This run uses the ASAP7 PDK with modified .lib files. The gates' delay, capacitance and power values were changed, so the results differ from those of the original ASAP7. The other PDK files (.lef, .gds, wire RC) are unchanged.

### config.mk
export PLATFORM = asap7
export DESIGN_NAME = seq_alu
export DESIGN_NICKNAME = d
export VERILOG_FILES = /design/src/rtl/seq_alu.sv
export SDC_FILE = /design/constraint.sdc
export NUM_CORES = 1
export LEC_CHECK = 0
export BUFFER_PORTS_ARGS = -buffer_cell BUFx2_ASAP7_75t_R
export CORE_AREA = 1.5 1.5 23 28.6
export CORNER = WC
export DETAILED_ROUTE_END_ITERATION = 7
export DIE_AREA = 0 0 24.5 30.1
export GPL_TIMING_DRIVEN = 0
export PLACE_DENSITY = 0.65
export RECOVER_POWER = 25
export SYNTH_ARGS = -nofsm -noshare
export SYNTH_HDL_FRONTEND = slang
export SYNTH_SLANG_ARGS = --single-unit
export WC_NLDM_LIB_FILES = /design/modified/asap7sc7p5t_AO_RVT_SS_nldm_211120.lib /design/modified/asap7sc7p5t_INVBUF_RVT_SS_nldm_220122.lib /design/modified/asap7sc7p5t_OA_RVT_SS_nldm_211120.lib /design/modified/asap7sc7p5t_SIMPLE_RVT_SS_nldm_211120.lib /design/modified/asap7sc7p5t_SEQ_RVT_SS_nldm_220123.lib
### constraint.sdc
# times in ps, capacitances in fF
create_clock -name clk -period 1130 [get_ports clk]
set_input_delay 226 -clock clk [delete_from_list [all_inputs] [get_ports clk]]
set_output_delay 226 -clock clk [all_outputs]
set_load 1 [all_outputs]
### src/rtl/seq_alu.sv
// Sequential ALU: single-cycle ADD/SUB/logic, WORD_SIZE-cycle restoring DIV (and shift-add MUL when SEQ_ALU_MUL_EN is defined).
// Latency 1 cycle (or WORD_SIZE+1 for DIV/MUL); result held while out_ready is low, new work accepted only in IDLE.
module seq_alu #(
  parameter int WORD_SIZE = 32
) (
  input  logic                 clk,
  input  logic                 rst_n,
  input  logic                 in_valid,
  output logic                 in_ready,
  input  logic [WORD_SIZE-1:0] A,
  input  logic [WORD_SIZE-1:0] B,
  input  logic [4:0]           ALU_Sel,
  output logic                 out_valid,
  input  logic                 out_ready,
  output logic [WORD_SIZE-1:0] ALU_Out,
  output logic [WORD_SIZE-1:0] ALU_Hi,
  output logic                 CarryOut,
  output logic                 Zero,
  output logic                 DivByZero
);

  localparam int W  = WORD_SIZE;
  localparam int CW = $clog2(W + 1);

  localparam logic [4:0] OP_ADD = 5'd0;
  localparam logic [4:0] OP_SUB = 5'd1;
  localparam logic [4:0] OP_DIV = 5'd2;
  localparam logic [4:0] OP_AND = 5'd3;
  localparam logic [4:0] OP_OR  = 5'd4;
  localparam logic [4:0] OP_XOR = 5'd5;

  typedef enum logic [1:0] {IDLE, ITER, DONE} state_t;

  state_t         state, state_nxt;
  logic [CW-1:0]  cnt;
  logic [W-1:0]   rem_q, lo_q, b_q;
  logic           accept, last_iter, is_div, is_mul, start_iter;

  logic [W:0]     sum;
  logic [W-1:0]   res, res_hi;
  logic           res_c, res_dbz;

  logic [W:0]     div_shift, div_diff;
  logic [W-1:0]   div_rem_n, div_quo_n;
  logic [W-1:0]   iter_hi, iter_lo;
  logic           fin_c;

`ifdef SEQ_ALU_MUL_EN
  localparam logic [4:0] OP_MUL = 5'd6;
  logic           mul_q;
  logic [W:0]     mul_sum;
  assign is_mul = (ALU_Sel == OP_MUL);
`else
  assign is_mul = 1'b0;
`endif

  assign in_ready   = (state == IDLE);
  assign out_valid  = (state == DONE);
  assign accept     = in_valid && in_ready;
  assign last_iter  = (cnt == CW'(W - 1));
  assign is_div     = (ALU_Sel == OP_DIV) && (B != '0);
  assign start_iter = is_div || is_mul;

  always_ff @(posedge clk or negedge rst_n) begin
    if (!rst_n) state <= IDLE;
    else        state <= state_nxt;
  end

  always_comb begin
    state_nxt = state;
    case (state)
      IDLE:    if (accept) state_nxt = start_iter ? ITER : DONE;
      ITER:    if (last_iter) state_nxt = DONE;
      DONE:    if (out_ready) state_nxt = IDLE;
      default: state_nxt = IDLE;
    endcase
  end

  // Single-cycle results; the DIV arm is only ever used for the B == 0 case.
  always_comb begin
    sum     = {1'b0, A} + {1'b0, B};
    res     = A;
    res_hi  = '0;
    res_c   = 1'b0;
    res_dbz = 1'b0;
    case (ALU_Sel)
      OP_ADD:  begin res = sum[W-1:0]; res_c = sum[W]; end
      OP_SUB:  begin res = A - B; res_c = (A >= B); end
      OP_DIV:  begin res = '1; res_hi = A; res_dbz = 1'b1; end
      OP_AND:  res = A & B;
      OP_OR:   res = A | B;
      OP_XOR:  res = A ^ B;
      default: res = A;
    endcase
  end

  // One restoring-division step: rem_q holds the partial remainder, lo_q the dividend shifting into quotient.
  always_comb begin
    div_shift = {rem_q, lo_q[W-1]};
    div_diff  = div_shift - {1'b0, b_q};
    if (!div_diff[W]) begin
      div_rem_n = div_diff[W-1:0];
      div_quo_n = {lo_q[W-2:0], 1'b1};
    end else begin
      div_rem_n = div_shift[W-1:0];
      div_quo_n = {lo_q[W-2:0], 1'b0};
    end
  end

  always_comb begin
    iter_hi = div_rem_n;
    iter_lo = div_quo_n;
    fin_c   = 1'b0;
`ifdef SEQ_ALU_MUL_EN
    mul_sum = {1'b0, rem_q} + (lo_q[0] ? {1'b0, b_q} : '0);
    if (mul_q) begin
      iter_hi = mul_sum[W:1];
      iter_lo = {mul_sum[0], lo_q[W-1:1]};
      fin_c   = (iter_hi != '0);
    end
`endif
  end

  always_ff @(posedge clk or negedge rst_n) begin
    if (!rst_n) begin
      cnt       <= '0;
      rem_q     <= '0;
      lo_q      <= '0;
      b_q       <= '0;
      ALU_Out   <= '0;
      ALU_Hi    <= '0;
      CarryOut  <= 1'b0;
      Zero      <= 1'b0;
      DivByZero <= 1'b0;
`ifdef SEQ_ALU_MUL_EN
      mul_q     <= 1'b0;
`endif
    end else if (accept) begin
      cnt   <= '0;
      rem_q <= '0;
      lo_q  <= is_mul ? B : A;
      b_q   <= is_mul ? A : B;
`ifdef SEQ_ALU_MUL_EN
      mul_q <= is_mul;
`endif
      if (!start_iter) begin
        ALU_Out   <= res;
        ALU_Hi    <= res_hi;
        CarryOut  <= res_c;
        Zero      <= (res == '0);
        DivByZero <= res_dbz;
      end
    end else if (state == ITER) begin
      cnt   <= cnt + CW'(1);
      rem_q <= iter_hi;
      lo_q  <= iter_lo;
      if (last_iter) begin
        ALU_Out   <= iter_lo;
        ALU_Hi    <= iter_hi;
        CarryOut  <= fin_c;
        Zero      <= (iter_lo == '0);
        DivByZero <= 1'b0;
      end
    end
  end

endmodule
### asap7_excerpts/config.mk
# Excerpt of asap7/config.mk
# The design's config.mk overrides what is set with ?=.
export DONT_USE_CELLS          = *x1p*_ASAP7* *xp*_ASAP7*
export DONT_USE_CELLS          += SDF* ICG*
export IO_PLACER_H             ?= M4
export IO_PLACER_V             ?= M5
export PLACE_DENSITY ?= 0.60
export MIN_ROUTING_LAYER       ?= M2
export MIN_CLK_ROUTING_LAYER   ?= M4
export MAX_ROUTING_LAYER       ?= M7
### asap7_excerpts/tech.lef
# Excerpt of asap7/lef/asap7_tech_1x_201209.lef
LAYER M1
  TYPE ROUTING ;
  DIRECTION VERTICAL ;
  PITCH 0.036 ;
  WIDTH 0.018 ;
END M1
LAYER M2
  TYPE ROUTING ;
  DIRECTION HORIZONTAL ;
  WIDTH 0.018 ;
  PITCH 0.045 0.036 ;
END M2
LAYER M3
  TYPE ROUTING ;
  DIRECTION VERTICAL ;
  PITCH 0.036 ;
  WIDTH 0.018 ;
END M3
LAYER M4
  TYPE ROUTING ;
  DIRECTION HORIZONTAL ;
  PITCH 0.048 ;
  WIDTH 0.024 ;
END M4
LAYER M5
  TYPE ROUTING ;
  DIRECTION VERTICAL ;
  PITCH 0.048 ;
  WIDTH 0.024 ;
END M5
LAYER M6
  TYPE ROUTING ;
  DIRECTION HORIZONTAL ;
  PITCH 0.064 ;
  WIDTH 0.032 ;
END M6
LAYER M7
  TYPE ROUTING ;
  DIRECTION VERTICAL ;
  PITCH 0.064 ;
  WIDTH 0.032 ;
  TYPE ROUTING ;
  DIRECTION VERTICAL ;
END M7
# Excerpt of asap7/lef/asap7sc7p5t_28_R_1x_220121a.lef
SITE asap7sc7p5t
  CLASS CORE ;
  SIZE 0.054 BY 0.270 ;
END asap7sc7p5t
### asap7_excerpts/setRC.tcl
# Excerpt of asap7/setRC.tcl
# Resistance in kohm and capacitance in fF, per um of wire. Final timing uses extracted values instead.
set_layer_rc -layer M2 -resistance 4.62311E-02 -capacitance 1.84542E-01
set_layer_rc -layer M3 -resistance 3.63251E-02 -capacitance 1.53955E-01
set_layer_rc -layer M4 -resistance 2.03083E-02 -capacitance 1.89434E-01
set_layer_rc -layer M5 -resistance 1.93005E-02 -capacitance 1.71593E-01
set_layer_rc -layer M6 -resistance 1.18619E-02 -capacitance 1.76146E-01
set_layer_rc -layer M7 -resistance 1.25311E-02 -capacitance 1.47030E-01
set_wire_rc -signal -resistance 3.23151E-02 -capacitance 1.73323E-01
set_wire_rc -clock -resistance 5.13971E-02 -capacitance 1.44549E-01
### asap7_excerpts/modified/cells.lib
/* modified .lib (not the original values) */
/* Excerpt of the modified library that the flow read. Cells: for some kinds of gate, the type with
   the most instances after synthesis (run 1). Some cells of the worst setup path after layout (run
   1) are included. Delay tables are given for some arcs of that path, cut to the rows and columns
   near its slews and loads. Of an arc's conditions, only those that set its delay on the path are
   kept. The other tables are samples, cut to their first index points. Units and nominal
   conditions, the same in each file, are given once. Everything else is left out. */
/* /design/modified/asap7sc7p5t_AO_RVT_SS_nldm_211120.lib (modified) */
library (asap7sc7p5t_AO_RVT_SS_nldm_211120) {
  delay_model : table_lookup;
  capacitive_load_unit (1,ff);
  leakage_power_unit : "1pW";
  time_unit : "1ps";
  voltage_unit : "1V";
  nom_voltage : 0.63;
  lu_table_template (delay_template_7x7_x1) {
    variable_1 : input_net_transition;
    variable_2 : total_output_net_capacitance;
  }
  power_lut_template (power_template_7x7_x1) {
    variable_1 : input_transition_time;
    variable_2 : total_output_net_capacitance;
  }
  cell (AO21x1_ASAP7_75t_R) {
    area : 0.08748;
    leakage_power () {
      value : 3159.23;
    }
    pin (Y) {
      direction : output;
      function : "(A1 * A2) + (B)";
      timing () {
        related_pin : "A2";
        timing_sense : positive_unate;
        timing_type : combinational;
        cell_rise (delay_template_7x7_x1) {
          index_1 ("10, 20, 40");
          index_2 ("0.72, 1.44, 2.88, 5.76");
          values ( \
            "29.3218, 35.2189, 46.0883, 67.1073", \
            "33.0237, 38.9084, 49.7976, 70.7436", \
            "39.3247, 45.2638, 56.1403, 77.2192" \
          );
        }
      }
      internal_power () {
        related_pin : "B";
        when : "(!A1 * !A2)";
        rise_power (power_template_7x7_x1) {
          index_1 ("5, 10");
          index_2 ("0.72, 1.44");
          values ( \
            "0.139539, 0.144116", \
            "0.135497, 0.140252" \
          );
        }
      }
    }
    pin (A1) {
      direction : input;
      capacitance : 0.40646;
    }
    pin (A2) {
      direction : input;
      capacitance : 0.417319;
    }
    pin (B) {
      direction : input;
      capacitance : 0.418021;
    }
  }
}
/* /design/modified/asap7sc7p5t_INVBUF_RVT_SS_nldm_220122.lib (modified) */
library (asap7sc7p5t_INVBUF_RVT_SS_nldm_211120) {
  lu_table_template (delay_template_7x7_x1) {
    variable_1 : input_net_transition;
    variable_2 : total_output_net_capacitance;
  }
  power_lut_template (power_template_7x7_x1) {
    variable_1 : input_transition_time;
    variable_2 : total_output_net_capacitance;
  }
  cell (BUFx2_ASAP7_75t_R) {
    area : 0.0729;
    leakage_power () {
      value : 3338.04;
    }
    pin (Y) {
      direction : output;
      function : "A";
      timing () {
        related_pin : "A";
        timing_sense : positive_unate;
        timing_type : combinational;
        cell_rise (delay_template_7x7_x1) {
          index_1 ("5, 10, 20, 40");
          index_2 ("1.44, 2.88, 5.76, 11.52");
          values ( \
            "19.0375, 23.1697, 30.705, 45.277", \
            "20.5173, 24.668, 32.1257, 46.7614", \
            "23.3197, 27.4329, 34.9751, 49.5534", \
            "28.6276, 32.7568, 40.306, 54.8189" \
          );
        }
      }
      internal_power () {
        related_pin : "A";
        rise_power (power_template_7x7_x1) {
          index_1 ("5, 10");
          index_2 ("1.44, 2.88, 5.76");
          values ( \
            "0.241004, 0.251981, 0.260572", \
            "0.237672, 0.248281, 0.256964" \
          );
        }
      }
    }
    pin (A) {
      direction : input;
      capacitance : 0.390005;
    }
  }
  cell (INVx1_ASAP7_75t_R) {
    area : 0.04374;
    leakage_power () {
      value : 1046.59;
    }
    pin (Y) {
      direction : output;
      function : "!A";
      timing () {
        related_pin : "A";
        timing_sense : negative_unate;
        timing_type : combinational;
        cell_fall (delay_template_7x7_x1) {
          index_1 ("20, 40, 80");
          index_2 ("0.72, 1.44, 2.88");
          values ( \
            "15.7191, 20.3706, 28.6253", \
            "21.1962, 27.7695, 37.6706", \
            "28.585, 38.0608, 51.9528" \
          );
        }
      }
    }
    pin (A) {
      direction : input;
      capacitance : 0.422499;
    }
  }
}
/* /design/modified/asap7sc7p5t_OA_RVT_SS_nldm_211120.lib (modified) */
library (asap7sc7p5t_OA_RVT_SS_nldm_211120) {
  lu_table_template (delay_template_7x7_x1) {
    variable_1 : input_net_transition;
    variable_2 : total_output_net_capacitance;
  }
  cell (OA21x2_ASAP7_75t_R) {
    area : 0.10206;
    leakage_power () {
      value : 3493.95;
    }
    pin (Y) {
      direction : output;
      function : "(A1 * B) + (A2 * B)";
      timing () {
        related_pin : "A1";
        timing_sense : positive_unate;
        timing_type : combinational;
        cell_rise (delay_template_7x7_x1) {
          index_1 ("5, 10");
          index_2 ("1.44, 2.88");
          values ( \
            "24.4598, 29.1596", \
            "25.7, 30.4063" \
          );
        }
      }
    }
    pin (A1) {
      direction : input;
      capacitance : 0.436054;
    }
    pin (A2) {
      direction : input;
      capacitance : 0.461485;
    }
    pin (B) {
      direction : input;
      capacitance : 0.451867;
    }
  }
}
/* /design/modified/asap7sc7p5t_SIMPLE_RVT_SS_nldm_211120.lib (modified) */
library (asap7sc7p5t_SIMPLE_RVT_SS_nldm_211120) {
  lu_table_template (delay_template_7x7_x1) {
    variable_1 : input_net_transition;
    variable_2 : total_output_net_capacitance;
  }
  cell (AND2x2_ASAP7_75t_R) {
    area : 0.08748;
    leakage_power () {
      value : 2393.97;
    }
    pin (Y) {
      direction : output;
      function : "(A * B)";
    }
    pin (A) {
      direction : input;
      capacitance : 0.295347;
    }
    pin (B) {
      direction : input;
      capacitance : 0.323656;
    }
  }
  cell (AND4x1_ASAP7_75t_R) {
    area : 0.10206;
    pin (Y) {
      direction : output;
      function : "(A * B * C * D)";
      timing () {
        related_pin : "A";
        timing_sense : positive_unate;
        timing_type : combinational;
        cell_rise (delay_template_7x7_x1) {
          index_1 ("20, 40");
          index_2 ("0.72, 1.44, 2.88");
          values ( \
            "43.8451, 50.5371, 61.8543", \
            "49.8264, 56.4419, 67.6465" \
          );
        }
      }
    }
    pin (A) {
      direction : input;
      capacitance : 0.36502;
    }
    pin (B) {
      direction : input;
      capacitance : 0.337221;
    }
    pin (C) {
      direction : input;
      capacitance : 0.334824;
    }
    pin (D) {
      direction : input;
      capacitance : 0.347477;
    }
  }
  cell (FAx1_ASAP7_75t_R) {
    area : 0.20412;
    pin (CON) {
      direction : output;
      function : "(!A * !B) + (!A * !CI) + (!B * !CI)";
      timing () {
        related_pin : "B";
        timing_sense : negative_unate;
        timing_type : combinational;
        when : "(!A * CI)";
        cell_rise (delay_template_7x7_x1) {
          index_1 ("10, 20, 40, 80");
          index_2 ("0.72, 1.44, 2.88");
          values ( \
            "26.4265, 34.108, 49.1601", \
            "28.5695, 36.3224, 51.6638", \
            "33.4277, 41.176, 56.3029", \
            "42.5085, 51.3757, 66.4688" \
          );
        }
      }
    }
    pin (SN) {
      direction : output;
      function : "(A * B * !CI) + (A * !B * CI) + (!A * B * CI) + (!A * !B * !CI)";
    }
    pin (A) {
      direction : input;
      capacitance : 1.27788;
    }
    pin (B) {
      direction : input;
      capacitance : 1.39823;
    }
    pin (CI) {
      direction : input;
      capacitance : 1.06104;
    }
  }
  cell (MAJx2_ASAP7_75t_R) {
    area : 0.13122;
    leakage_power () {
      value : 2905.9;
    }
    pin (Y) {
      direction : output;
      function : "(A * B) + (A * C) + (B * C)";
    }
    pin (A) {
      direction : input;
      capacitance : 0.422469;
    }
    pin (B) {
      direction : input;
      capacitance : 0.795135;
    }
    pin (C) {
      direction : input;
      capacitance : 0.670792;
    }
  }
  cell (NAND2x1_ASAP7_75t_R) {
    area : 0.08748;
    leakage_power () {
      value : 1570.65;
    }
    pin (Y) {
      direction : output;
      function : "(!A) + (!B)";
      timing () {
        related_pin : "B";
        timing_sense : negative_unate;
        timing_type : combinational;
        cell_rise (delay_template_7x7_x1) {
          index_1 ("40, 80");
          index_2 ("0.72, 1.44, 2.88");
          values ( \
            "15.2496, 19.3959, 25.8868", \
            "20.3102, 25.9461, 34.7328" \
          );
        }
      }
    }
    pin (A) {
      direction : input;
      capacitance : 0.739919;
    }
    pin (B) {
      direction : input;
      capacitance : 0.739555;
    }
  }
  cell (NOR2x1_ASAP7_75t_R) {
    area : 0.08748;
    leakage_power () {
      value : 1974.69;
    }
    pin (Y) {
      direction : output;
      function : "(!A * !B)";
      timing () {
        related_pin : "A";
        timing_sense : negative_unate;
        timing_type : combinational;
        cell_rise (delay_template_7x7_x1) {
          index_1 ("5, 10");
          index_2 ("0.72, 1.44");
          values ( \
            "10.7374, 14.318", \
            "11.9941, 15.6013" \
          );
        }
      }
    }
    pin (A) {
      direction : input;
      capacitance : 0.752164;
    }
    pin (B) {
      direction : input;
      capacitance : 0.764523;
    }
  }
  cell (OR3x1_ASAP7_75t_R) {
    area : 0.08748;
    leakage_power () {
      value : 1826.64;
    }
    pin (Y) {
      direction : output;
      function : "(A) + (B) + (C)";
      timing () {
        related_pin : "A";
        timing_sense : positive_unate;
        timing_type : combinational;
        cell_rise (delay_template_7x7_x1) {
          index_1 ("5, 10, 20");
          index_2 ("0.72, 1.44, 2.88");
          values ( \
            "19.8283, 24.8515, 34.4771", \
            "21.6259, 26.6738, 36.3447", \
            "25.2107, 30.2318, 39.7928" \
          );
        }
      }
    }
    pin (A) {
      direction : input;
      capacitance : 0.543687;
    }
    pin (B) {
      direction : input;
      capacitance : 0.505794;
    }
    pin (C) {
      direction : input;
      capacitance : 0.50631;
    }
  }
  cell (TIEHIx1_ASAP7_75t_R) {
    area : 0.04374;
    leakage_power () {
      value : 1.63635;
    }
    pin (H) {
      direction : output;
      function : "1";
    }
  }
  cell (XNOR2x2_ASAP7_75t_R) {
    area : 0.16038;
    leakage_power () {
      value : 6527.12;
    }
    pin (Y) {
      direction : output;
      function : "(A * B) + (!A * !B)";
      timing () {
        related_pin : "A";
        timing_sense : positive_unate;
        timing_type : combinational;
        when : "B";
        cell_rise (delay_template_7x7_x1) {
          index_1 ("5, 10");
          index_2 ("1.44, 2.88, 5.76");
          values ( \
            "33.8372, 40.0819, 50.8716", \
            "35.2415, 41.4883, 52.2791" \
          );
        }
      }
    }
    pin (A) {
      direction : input;
      capacitance : 0.811972;
    }
    pin (B) {
      direction : input;
      capacitance : 0.772912;
    }
  }
}
/* /design/modified/asap7sc7p5t_SEQ_RVT_SS_nldm_220123.lib (modified) */
library (asap7sc7p5t_SEQ_RVT_SS_nldm_220123) {
  lu_table_template (delay_template_7x7) {
    variable_1 : input_net_transition;
    variable_2 : total_output_net_capacitance;
  }
  power_lut_template (passive_power_template_7x1) {
    variable_1 : input_transition_time;
  }
  cell (DFFASRHQNx1_ASAP7_75t_R) {
    area : 0.37908;
    leakage_power () {
      value : 7768.52;
    }
    pin (QN) {
      direction : output;
      function : "IQN";
      timing () {
        related_pin : "CLK";
        timing_sense : non_unate;
        timing_type : rising_edge;
        cell_rise (delay_template_7x7) {
          index_1 ("5, 10");
          index_2 ("0.72, 1.44, 2.88");
          values ( \
            "84.4604, 93.5669, 108.667", \
            "86.5235, 95.6464, 110.742" \
          );
        }
      }
    }
    pin (CLK) {
      direction : input;
      capacitance : 0.403603;
      internal_power () {
        when : "(!D * !RESETN * !SETN * !QN)";
        rise_power (passive_power_template_7x1) {
          index_1 ("5, 10, 20");
          values ( \
            "0.37996, 0.377146, 0.372689" \
          );
        }
      }
    }
    pin (D) {
      direction : input;
      capacitance : 0.490864;
    }
    pin (RESETN) {
      direction : input;
      capacitance : 0.654743;
    }
    pin (SETN) {
      direction : input;
      capacitance : 0.954561;
    }
    ff (IQN,IQNN) {
      clear : "!SETN";
      clocked_on : "CLK";
      next_state : "!D";
      preset : "!RESETN";
    }
  }
}
Results with the modified .lib:
Cells and area after synthesis (run 1), for the excerpt's cell types --
Cells by type:
- BUFx2 | number 255, area 18.590 sq um
- INVx1 | number 255, area 11.154 sq um
- AO21x1 | number 253, area 22.132 sq um
- AND2x2 | number 181, area 15.834 sq um
- DFFASRHQNx1 | number 171, area 64.823 sq um
- XNOR2x2 | number 111, area 17.802 sq um
- NAND2x1 | number 95, area 8.311 sq um
- OA21x2 | number 78, area 7.961 sq um
- MAJx2 | number 68, area 8.923 sq um
- NOR2x1 | number 59, area 5.161 sq um
- AND4x1 | number 43, area 4.389 sq um
- OR3x1 | number 43, area 3.762 sq um
- FAx1 | number 3, area 0.612 sq um
- TIEHIx1 | number 1, area 0.044 sq um
- other types (30) | number 513, area 67.432 sq um
- total | number 2129, area 256.929 sq um

Slew, load and delay along the final worst setup path (run 1) --
Extracted parasitics: loads include the wires, and delays are computed at the effective capacitance, not at the whole load.
Start of the path: path type input to register, input arrival 226.0 ps
Arcs:
- BUFx2 | arc A->Y, edge in and out rise->rise, wire delay to the input 0.0 ps, input transition 0.1 ps, load 2.46 fF, cell delay 20.4 ps, arrival at the output 246.4 ps
- BUFx2 | arc A->Y, edge in and out rise->rise, wire delay to the input 0.2 ps, input transition 18.7 ps, load 7.33 fF, cell delay 37.7 ps, arrival at the output 284.3 ps
- INVx1 | arc A->Y, edge in and out rise->fall, wire delay to the input 0.3 ps, input transition 47.4 ps, load 1.52 fF, cell delay 30.2 ps, arrival at the output 314.8 ps
- FAx1 | arc B->CON, edge in and out fall->rise, wire delay to the input 0.1 ps, input transition 31.8 ps, load 2.38 fF, cell delay 49.1 ps, arrival at the output 364.0 ps
- INVx1 | arc A->Y, edge in and out rise->fall, wire delay to the input 0.2 ps, input transition 79.1 ps, load 1.09 fF, cell delay 33.2 ps, arrival at the output 397.4 ps
- AO221x1 | arc B1->Y, edge in and out fall->fall, wire delay to the input 0.0 ps, input transition 35.0 ps, load 1.39 fF, cell delay 60.9 ps, arrival at the output 458.3 ps
- AO32x1 | arc A1->Y, edge in and out fall->fall, wire delay to the input 0.1 ps, input transition 29.4 ps, load 3.24 fF, cell delay 69.5 ps, arrival at the output 528.0 ps
- AO21x1 | arc A2->Y, edge in and out fall->fall, wire delay to the input 0.6 ps, input transition 49.8 ps, load 4.76 fF, cell delay 70.3 ps, arrival at the output 598.9 ps
- NAND2x1 | arc B->Y, edge in and out fall->rise, wire delay to the input 0.4 ps, input transition 64.5 ps, load 0.58 fF, cell delay 17.4 ps, arrival at the output 616.7 ps
- AO21x1 | arc A2->Y, edge in and out rise->rise, wire delay to the input 0.0 ps, input transition 18.7 ps, load 1.66 fF, cell delay 40.0 ps, arrival at the output 656.7 ps
- AND4x1 | arc A->Y, edge in and out rise->rise, wire delay to the input 0.2 ps, input transition 36.5 ps, load 0.41 fF, cell delay 45.9 ps, arrival at the output 702.8 ps
- AND5x1 | arc E->Y, edge in and out rise->rise, wire delay to the input 0.0 ps, input transition 20.5 ps, load 0.60 fF, cell delay 62.9 ps, arrival at the output 765.7 ps
- AND5x1 | arc E->Y, edge in and out rise->rise, wire delay to the input 0.1 ps, input transition 25.5 ps, load 0.65 fF, cell delay 64.1 ps, arrival at the output 829.9 ps
- AND5x1 | arc E->Y, edge in and out rise->rise, wire delay to the input 0.1 ps, input transition 25.7 ps, load 0.54 fF, cell delay 63.4 ps, arrival at the output 893.4 ps
- AND5x1 | arc E->Y, edge in and out rise->rise, wire delay to the input 0.1 ps, input transition 25.2 ps, load 1.02 fF, cell delay 66.5 ps, arrival at the output 959.9 ps
- AO21x1 | arc A1->Y, edge in and out rise->rise, wire delay to the input 0.1 ps, input transition 30.6 ps, load 0.50 fF, cell delay 32.7 ps, arrival at the output 992.8 ps
- BUFx3 | arc A->Y, edge in and out rise->rise, wire delay to the input 0.0 ps, input transition 16.3 ps, load 0.66 fF, cell delay 18.5 ps, arrival at the output 1011.3 ps
End of the path: data arrival time 1011.4 ps, data required time 1172.9 ps, path slack 161.5 ps

Results with the modified .lib:
==> results.sh, run 1 <==
export IMPL_r2r_end="ALU_Hi[13]"
export IMPL_violations="slew limit"
export IMPL_status="complete, but fails checks"
export IMPL_drive_gt1_frac=0.405
export IMPL_drt_first_pass_iters=6
export IMPL_startpoint_type="primary input"
export IMPL_cts_buffer_depth=2
export IMPL_reg2reg_depth=16
export IMPL_total_power_w=0.000878
export IMPL_clock_sinks=171
export IMPL_synthDistinctLibCells=44
export IMPL_dr_total_vias=21810
export IMPL_cts_buffers=17
export IMPL_maxSlewViolCount=137
export IMPL_grt_max_degree=71
export IMPL_rsz0062_at_grt="false"
export IMPL_ys_seq_elements=171
export IMPL_antenna_left=0
export IMPL_areaGrowthSynthToFinish_pct=11.6
export IMPL_vdd_ir_drop_max_uv=1830
export IMPL_crit_arrival_ps=1011
export IMPL_io_pins=142
export IMPL_crit_fanout=10
export IMPL_cpPeakStageDelay_ps=70
export IMPL_grt_overflow=0
export IMPL_holdPathStages=1
export IMPL_seq_area_frac_synth=0.252
export IMPL_synthArstFlopShare=1.00
export IMPL_hpwlAfterDp_mm=6.49
export IMPL_grt_total_usage=0.128
export IMPL_clock_fmax_mhz=1030
export IMPL_final_period_utilization=0.857
export IMPL_cts_reportedPaths_clkPinSlew_ps=19
export IMPL_holdCritPathClass="reg -> reg"
export IMPL_synthCells=2129
export IMPL_power_density_nw_per_um2=3060
export IMPL_hold_ws_ps=92.5
export IMPL_drt_iter0_drc=467
export IMPL_fin_area_um2=287
export IMPL_placed_area_um2=278
export IMPL_diodes=0
export IMPL_wl_mm=8.10
export IMPL_portBuffers=96
export IMPL_synth_commonest_cells="BUFx2 (255), INVx1 (255), AO21x1 (253)"
export IMPL_rows=99
export IMPL_cts_resized=0
export IMPL_routedWlPerCell_um=3.08
export IMPL_cp_top_family="simple AND/OR/NAND/NOR gates"
export IMPL_initial_core_util=0.448
export IMPL_slew_headroom=-0.206
export IMPL_synth_area_leaders="DFFASRHQNx1 (25%), AO21x1 (8.6%), BUFx2 (7.2%), XNOR2x2 (6.9%), AND2x2 (6.2%)"
export IMPL_ctsHtreeMaxLevel=4
export IMPL_grt_pass1_vias=19500
export IMPL_r2r_start="lo_q[31]"
export IMPL_worst_path_most_repeated_cell="AND5x1"
export IMPL_gp_congestion=0.631
export IMPL_cts_hold_buf=0
export IMPL_drcViolationCount=0
export IMPL_netlist_area_um2=257
export IMPL_hold_path_endpoint="ALU_Hi[1]"
export IMPL_fp_dieH_um=30.1
export IMPL_grt_pass1_wl_mm=11.5
export IMPL_crit_type="in -> reg"
export IMPL_utilization=0.501
export IMPL_end_kind="register"
export IMPL_synth_warnings=1
export IMPL_clock_latency_ps=86
export IMPL_hold_start="ALU_Hi[1]"
export IMPL_cts_setup_buffers=0
export IMPL_clock_skew_ps=10.6
export IMPL_cellLeakagePower_nw=5100
export IMPL_worstMarginPinSlew_ps=386
export IMPL_tns_ps=0
export IMPL_coreArea_um2=573
export IMPL_fp_dieW_um=24.5
export IMPL_reg2reg_slack_ps=235
export IMPL_die_area_um2=737
export IMPL_critPathBufInv=5
export IMPL_synth_flop_cell="DFFASRHQNx1"
export IMPL_synth_area_leader_cell="DFFASRHQNx1"
export IMPL_min_period_ps=968
export IMPL_cp_required_ps=1173
export IMPL_layout_nets=2492
export IMPL_synth_top_cell_area_share=0.252
export IMPL_critPathSlowestCell="AO21x1"
export IMPL_setup_viol=0
export IMPL_vias_per_cell=8.30
export IMPL_cts_tree="done"
export IMPL_syn_area_per_cell_um2=0.121
export IMPL_drv_cap=0
export IMPL_hold_violations=0
export IMPL_root_buffer="BUFx8"
export IMPL_crit_chain="BUFx2 -> BUFx2 -> INVx1 -> FAx1 -> INVx1 -> AO221x1 -> AO32x1 -> AO21x1 -> NAND2x1 -> AO21x1 -> AND4x1 -> AND5x1 -> AND5x1 -> AND5x1 -> AND5x1 -> AO21x1 -> BUFx3"
==> metal layers <==
layer / part of all wire / wire, um / GRT usage
M7: 0 / 0 / 0
M5: 0.055 / 445 / 0.0442
M3: 0.54 / 4340 / 0.296
M2: 0.30 / 2470 / 0.248
M4: 0.10 / 841 / 0.0311
M6: 0 / 0 / 0
==> how the worst max path moves through the flow <==
stage                     start   end  slack, ps  cells after the start
after global routing       B[1]  Zero        138                     17
after detailed placement   B[1]  Zero         84                     17
final                      B[1]  Zero        162                     17
after CTS                  B[1]  Zero        165                     17
after floorplan            B[1]  Zero        189                     16
after global placement     B[1]  Zero         86                     17
==> flip-flops by register name, indices dropped and copies added (netlist names) <==
| name | cells |
|---|---|
| b_q | 32 |
| DivByZero | 1 |
| cnt | 6 |
| rem_q | 32 |
| ALU_Hi | 32 |
| ALU_Out | 32 |
| state | 2 |
| CarryOut | 1 |
| Zero | 1 |
| lo_q | 32 |
==> cell families after synthesis <==
| logic type | Yosys count | synth area share |
|---|---|---|
| AO/OA/AOI/OAI | 643 | 0.291 |
| XOR/XNOR | 157 | 0.0983 |
| adder cells (fa/ha/maj) | 71 | 0.0371 |
| buffers and inverters | 526 | 0.122 |
| flip-flops | 171 | 0.252 |
| other | 1 | 0.000170 |
| AND/OR/NAND/NOR | 560 | 0.199 |
==> cell type report <==
cell class / instances / area [um2]
plain buffers: 271 / 20.3
clock buffers: 17 / 5.31
clock inverters: 15 / 4.24
fillers: 3187 / 286
inverters: 255 / 11.2
multi-input cells: 1431 / 161
flip-flops and latches: 171 / 64.8
well taps: 198 / 5.77
tie cells: 171 / 7.48
repair buffers: 98 / 7.14
==> metrics by stage <==
| step | instances | setup slack, ps |
|---|---|---|
| 6_report | 2627 | 162 |
| 5_1_grt | 2627 | 138 |
| 4_1_cts | 2627 | 165 |
| 3_5_place_dp | 2595 | 83.5 |
| 3_3_place_gp | 2593 | 86.2 |
| 2_1_floorplan | 2299 | 189 |
==> power breakdown <==
group / internal (W) / total (W) / switching (W)
Sequential: 0.000255 / 0.000274 / 0.0000179
Combinational: 0.000244 / 0.000378 / 0.000130
Clock: 0.000158 / 0.000226 / 0.0000677
Total: 0.000657 / 0.000878 / 0.000216
==> cells in the final DEF (no fill, tap or decap), types with 4 or more instances in the layout <==
cell type / count
AND4x1: 43
XOR2x2: 40
OA222x2: 10
OR3x1: 43
DFFASRHQNx1: 171
OA21x2: 78
OAI21x1: 31
OR4x1: 11
AO21x1: 253
MAJx2: 68
AO222x2: 4
AO32x1: 45
BUFx3: 10
AOI22x1: 7
AOI211x1: 10
NAND3x1: 6
XNOR2x2: 111
OR5x1: 9
OR2x2: 29
OA22x2: 7
AOI221x1: 16
BUFx2: 353
OA211x2: 32
BUFx16f: 16
AND5x1: 13
AND3x1: 69
AND2x2: 181
AO31x2: 12
BUFx6f: 5
XNOR2x1: 6
AO221x1: 79
TIEHIx1: 171
NAND2x1: 95
NOR2x1: 59
OAI22x1: 7
OA31x2: 5
AOI21x1: 29
AO22x1: 13
INVx1: 255
Power figures use the tool's default switching activity.
==> run 2: changes to the inputs <==
--- a/config.mk
+++ b/config.mk
@@ -8,6 +8,6 @@
 export BUFFER_PORTS_ARGS = -buffer_cell BUFx2_ASAP7_75t_R
-export CORE_AREA = 1.5 1.5 23 28.6
+export CORE_AREA = 1.5 1.5 35.4 18.7
 export CORNER = WC
 export DETAILED_ROUTE_END_ITERATION = 7
-export DIE_AREA = 0 0 24.5 30.1
+export DIE_AREA = 0 0 36.9 20.2
 export GPL_TIMING_DRIVEN = 0
==> constraint.sdc (replaced) <==
# times in ps, capacitances in fF
create_clock -name clk -period 1180 [get_ports clk]
set_input_delay 177 -clock clk [delete_from_list [all_inputs] [get_ports clk]]
set_output_delay 177 -clock clk [all_outputs]
set_load 1 [all_outputs]
Results with the modified .lib:
==> run 2 against run 1 <==
  * Cell count shrank 1.5%
  * Count of clock-buffer cells in the layout grew 4
  * The run still ends with slew limit unresolved
  * Non-clock buffer count did not move
  * First-iteration DRC count rose by 80%
  * Clock power is 11% lower
  * Sequential power is 4% lower
  * Die area grew 1.1%
  * Highest routed layer is now M6
  * Register-to-register slack better by 20 ps
  * Total power fell by 5.3%
  * Worst hold slack better by 8.8 ps
==> results.sh, run 2 (synthesized netlist as in run 1, its figures left out) <==
export IMPL_status="complete, but fails checks"
export IMPL_violations="slew limit"
export IMPL_drcViolationCount=0
export IMPL_power_density_nw_per_um2=2940
export IMPL_drt_m2_wl_mm=3.28
export IMPL_drv_cap=0
export IMPL_grt_pass1_wl_mm=11.9
export IMPL_grt_total_usage=0.132
export IMPL_clock_fmax_mhz=1080
export IMPL_clock_latency_ps=86
export IMPL_cellLeakagePower_nw=5080
export IMPL_wl_mm=8.41
export IMPL_hold_violations=0
export IMPL_areaGrowthSynthToFinish_pct=10.3
export IMPL_crit_arrival_ps=971
export IMPL_vias_per_cell=8.81
export IMPL_portBuffers=96
export IMPL_coreArea_um2=576
export IMPL_cpPeakStageDelay_ps=73
export IMPL_wl_m4_mm=1.72
export IMPL_holdCritPathClass="reg -> reg"
export IMPL_final_cell_mix="BUFx2 (352), INVx1 (255), AO21x1 (253), AND2x2 (181)"
export IMPL_slew_headroom=-0.198
export IMPL_drt_iter0_drc=839
export IMPL_grt_pass1_vias=18817
export IMPL_rows=63
export IMPL_hpwlAfterDp_mm=6.84
export IMPL_ctsHtreeMaxLevel=4
export IMPL_root_buffer="BUFx8"
export IMPL_min_period_ps=929
export IMPL_grt_overflow=0
export IMPL_cp_top_family="simple AND/OR/NAND/NOR gates"
export IMPL_final_common_cell="BUFx2"
export IMPL_gp_congestion=0.659
export IMPL_cts_buffers=17
export IMPL_setup_viol=0
export IMPL_cts_setup_buffers=0
export IMPL_crit_fanout=10
export IMPL_initial_core_util=0.446
export IMPL_diodes=0
export IMPL_drt_first_pass_iters=4
export IMPL_worstMarginPinSlew_ps=383
export IMPL_maxSlewViolCount=128
export IMPL_antenna_left=0
export IMPL_clock_skew_ps=10.3
export IMPL_cp_required_ps=1221
export IMPL_cts_hold_buf=0
export IMPL_end_kind="register"
export IMPL_cts_tree="done"
export IMPL_fp_dieW_um=36.9
export IMPL_cts_buffer_depth=2
export IMPL_grt_max_degree=66
export IMPL_clock_sinks=171
export IMPL_fp_dieH_um=20.2
export IMPL_drive_gt1_frac=0.405
export IMPL_cts_reportedPaths_clkPinSlew_ps=14
export IMPL_critPathBufInv=5
export IMPL_critPathSlowestCell="AND5x1"
export IMPL_io_pins=142
export IMPL_crit_type="in -> reg"
export IMPL_dp_cells=2555
export IMPL_die_area_um2=745
export IMPL_final_period_utilization=0.788
export IMPL_cts_resized=0
export IMPL_dr_total_vias=22803
export IMPL_rsz0062_at_grt="false"
export IMPL_vdd_ir_drop_max_uv=1540
export IMPL_instances_no_fill=2587
export IMPL_layout_nets=2492
export IMPL_wl_m3_mm=3.21
export IMPL_crit_chain="BUFx2 -> BUFx2 -> INVx1 -> FAx1 -> INVx1 -> AO221x1 -> AO32x1 -> AO21x1 -> NAND2x1 -> AO21x1 -> AND4x1 -> AND5x1 -> AND5x1 -> AND5x1 -> AND5x1 -> AO21x1 -> BUFx3"
export IMPL_routedWlPerCell_um=3.25
export IMPL_worst_path_most_repeated_cell="AND5x1"
export IMPL_tns_ps=0
export IMPL_startpoint_type="primary input"
export IMPL_total_power_w=0.000832
[run 2: cell count changes in the layout (fill, tap and decap cells not counted), sizes merged]
cell	change
CKINVDC	-9
INV	+5
BUF	+4
[run 2: worst paths after layout]
path | startpoint | endpoint | slack, ps | depth (start not counted)
max reg2reg | b_q[0] | rem_q[3] | 254 | 17
min reg2reg | ALU_Hi[1] | ALU_Hi[1] | 101 | 1
min | ALU_Hi[1] | ALU_Hi[1] | 101 | 1
max | B[1] | Zero | 251 | 17
min in group asynchronous | rst_n | rem_q[22] | 142 | 1
max in group asynchronous | rst_n | rem_q[7] | 676 | 3
[run 2: per-layer routing]
| layer | GRT usage | up-vias | share of wire |
|---|---|---|---|
| M7 | 0 | - | 0 |
| M1 | - | 7684 | - |
| M3 | 0.207 | 2493 | 0.38 |
| M5 | 0.0191 | 13 | 0.021 |
| M4 | 0.0773 | 185 | 0.20 |
| M2 | 0.352 | 12428 | 0.39 |
| M6 | 0.00123 | 0 | 0.0029 |
[run 2: report_power, final]
group,switching (W),leakage (nW),internal [W]
combinational,0.000129,4130,0.000234
sequential,0.0000182,707,0.000245
clock,0.0000543,243,0.000147
total,0.000201,5080,0.000626
[run 2: stage by stage]
stage	setup slack [ps]	hold WS [ps]	util	instance area, um2
3_3_place_gp	189	102	0.479	276
6_report	251	101	0.492	283
3_5_place_dp	184	102	0.480	277
2_1_floorplan	288	87.2	-	264
5_1_grt	226	105	0.492	283
4_1_cts	262	88.8	0.493	284
[run 2: cell type report]
| type | instances | area [um2] |
|---|---|---|
| fillers | 3086 | 293 |
| inverters | 255 | 11.2 |
| multi-input cells | 1431 | 161 |
| plain buffers | 271 | 20.3 |
| repair buffers | 98 | 7.39 |
| well taps | 158 | 4.61 |
| clock buffers | 21 | 5.72 |
| flip-flops and latches | 171 | 64.8 |
| clock inverters | 11 | 1.25 |
| tie cells | 171 | 7.48 |
==> run 3: changes to the inputs <==
Settings changed: ABC_AREA from default to 1, CORE_AREA 1.5 1.5 35.4 18.7 to 1.5 1.5 37.1 19.6, DIE_AREA 0 0 36.9 20.2 to 0 0 38.6 21.1.
Clock period 1180 ps to 870 ps, I/O delays scaled along.
Results with the modified .lib:
==> run 3 against run 2 <==
  * The flow still finishes with violations (slew limit)
  * Via count up 4.4%
  * Clock skew down 1.9 ps
  * Utilization down 0.25 points
  * Flip-flop and latch count unchanged
  * Cell count up 18%
  * Critical path type is now reg -> reg
  * Largest power group unchanged
  * Highest routed layer unchanged
==> results.sh, run 3 <==
export IMPL_status="complete, but fails checks"
export IMPL_violations="slew limit"
export IMPL_grt_overflow=0
export IMPL_final_period_utilization=0.762
export IMPL_ctsHtreeMaxLevel=4
export IMPL_synthDistinctLibCells=42
export IMPL_coreArea_um2=634
export IMPL_dr_total_vias=23813
export IMPL_drt_iter0_drc=528
export IMPL_routedWlPerCell_um=2.84
export IMPL_cellLeakagePower_nw=5010
export IMPL_tns_ps=0
export IMPL_fp_dieW_um=38.6
export IMPL_synth_area_leader_cell="DFFASRHQNx1"
export IMPL_vias_per_cell=7.78
export IMPL_drcViolationCount=0
export IMPL_root_buffer="BUFx8"
export IMPL_rows=66
export IMPL_synth_most_common_cell="NAND2x1"
export IMPL_wl_mm=8.70
export IMPL_final_common_cell="NAND2x1"
export IMPL_crit_type="reg -> reg"
export IMPL_drive_gt1_frac=0.243
export IMPL_drv_cap=0
export IMPL_rsz0062_at_grt="false"
export IMPL_areaGrowthSynthToFinish_pct=9.84
export IMPL_cts_reportedPaths_clkPinSlew_ps=21
export IMPL_dp_cells=3031
export IMPL_syn_area_per_cell_um2=0.110
export IMPL_netlist_area_um2=283
export IMPL_critPathBufInv=6
export IMPL_clock_skew_ps=8.36
export IMPL_grt_max_degree=68
export IMPL_slew_headroom=-0.194
export IMPL_initial_core_util=0.446
export IMPL_hold_violations=0
export IMPL_cp_required_ps=925
export IMPL_startpoint_type="register"
export IMPL_final_cell_mix="NAND2x1 (559), NOR2x1 (367), INVx1 (361), BUFx2 (312)"
export IMPL_crit_chain="INVx1 -> OR2x2 -> INVx1 -> FAx1 -> INVx1 -> NOR2x1 -> OAI21x1 -> NOR3x1 -> OAI21x1 -> NAND2x1 -> NAND2x1 -> NAND2x1 -> NAND3x1 -> NAND2x2 -> NAND2x1 -> NAND2x2 -> NAND2x2 -> BUFx6f -> INVx3 -> NOR2x1 -> OAI21x1 -> NAND2x1 -> INVx2"
export IMPL_crit_fanout=10
export IMPL_grt_total_usage=0.124
export IMPL_fp_dieH_um=21.1
export IMPL_antenna_left=0
export IMPL_die_area_um2=814
export IMPL_cts_hold_buf=0
export IMPL_critPathSlowestCell="DFFASRHQNx1"
export IMPL_worstMarginPinSlew_ps=382
export IMPL_min_period_ps=663
export IMPL_ys_seq_elements=171
export IMPL_setup_viol=0
export IMPL_drt_first_pass_iters=4
export IMPL_clock_fmax_mhz=1510
export IMPL_cts_tree="done"
export IMPL_grt_pass1_wl_mm=12.4
export IMPL_holdCritPathClass="in -> async"
export IMPL_cts_buffers=25
export IMPL_cp_top_family="simple AND/OR/NAND/NOR gates"
export IMPL_io_pins=142
export IMPL_cts_setup_buffers=0
export IMPL_synth_flop_cell="DFFASRHQNx1"
export IMPL_synth_top_cell_area_share=0.229
export IMPL_hold_ws_ps=71.5
export IMPL_synth_area_leaders="DFFASRHQNx1 (23%), NAND2x1 (17%), NOR2x1 (11%), OAI21x1 (6.8%), INVx1 (5.6%)"
export IMPL_crit_arrival_ps=718
export IMPL_cts_resized=0
export IMPL_clock_sinks=171
export IMPL_layout_nets=2968
export IMPL_worst_path_most_repeated_cell="NAND2x1"
export IMPL_vdd_ir_drop_max_uv=1940
export IMPL_cts_buffer_depth=3
export IMPL_utilization=0.489
export IMPL_seq_area_frac_synth=0.229
export IMPL_synthArstFlopShare=1.00
export IMPL_diodes=0
export IMPL_synthCells=2565
export IMPL_hpwlAfterDp_mm=7.33
export IMPL_end_kind="register"
export IMPL_power_density_nw_per_um2=4880
export IMPL_cpPeakStageDelay_ps=110
export IMPL_gp_congestion=0.646
export IMPL_clock_latency_ps=92
export IMPL_portBuffers=128
export IMPL_synth_warnings=1
export IMPL_synth_commonest_cells="NAND2x1 (559), NOR2x1 (367), INVx1 (361)"
export IMPL_instances_no_fill=3062
export IMPL_total_power_w=0.00152
export IMPL_maxSlewViolCount=131
export IMPL_grt_pass1_vias=20127
-- run 3: report_power, final --
part	switching, W	internal (W)
registers	0.0000363	0.000437
logic	0.000338	0.000448
clock network	0.0000659	0.000186
-- run 3: logic make-up after synthesis --
logic type      count (synthesis)  share of synthesized area
simple gates                 1118                      0.374
compound gates                589                      0.229
flops                         171                      0.229
xor+xnor                       56                     0.0319
other cells                     1                   0.000155
buf+inv                       590                      0.116
fa+ha+maj                      40                     0.0193
-- run 3: layout make-up --
type | count | area [um2]
buffer | 203 | 15.4
tie | 171 | 7.48
clock inverter | 4 | 0.306
timing repair buffer | 130 | 9.48
multi-input combinational | 1803 | 185
sequential | 171 | 64.8
clock buffer | 27 | 5.74
fill | 3570 | 324
tap | 166 | 4.84
inverter | 387 | 17.3
-- run 3: worst reg2reg max path: cells and delay by family (launching register included) --
| family | cells | stage delay, ps |
|---|---|---|
| adders and majority gates | 1 | 27 |
| DFF | 1 | 110 |
| buffers and inverters | 6 | 189 |
| AOI/OAI and AO/OA | 3 | 53 |
| and+or+nand+nor | 13 | 248 |
-- run 3: routing by layer --
| metal | track usage | wire length, um | up-vias |
|---|---|---|---|
| M7 | 0 | 0 | - |
| M6 | 0 | 7 | 0 |
| M5 | 0.0169 | 174 | 6 |
| M4 | 0.0595 | 1590 | 203 |
| M3 | 0.200 | 3400 | 2095 |
| M2 | 0.339 | 3530 | 13031 |
| M1 | - | - | 8478 |
-- run 3: metrics by stage --
step | setup WS, ps | cell area [um2]
6_report | 207 | 310
5_1_grt | 188 | 310
4_1_cts | 221 | 311
3_5_place_dp | 226 | 305
3_3_place_gp | 231 | 304
2_1_floorplan | 303 | 290
-- run 3: worst paths after layout --
| kind | endpoint | slack [ps] | startpoint | depth (start not counted) |
|---|---|---|---|---|
| setup / recovery | ALU_Hi[28] | 207 | lo_q[31] | 23 |
| hold / removal | Zero | 71 | rst_n | 1 |
| setup reg to reg | ALU_Hi[28] | 207 | lo_q[31] | 23 |
| hold reg to reg | ALU_Out[26] | 85 | ALU_Out[26] | 1 |
| max in group asynchronous | rem_q[9] | 521 | rst_n | 2 |
| min in group clk | ALU_Out[26] | 85 | ALU_Out[26] | 1 |
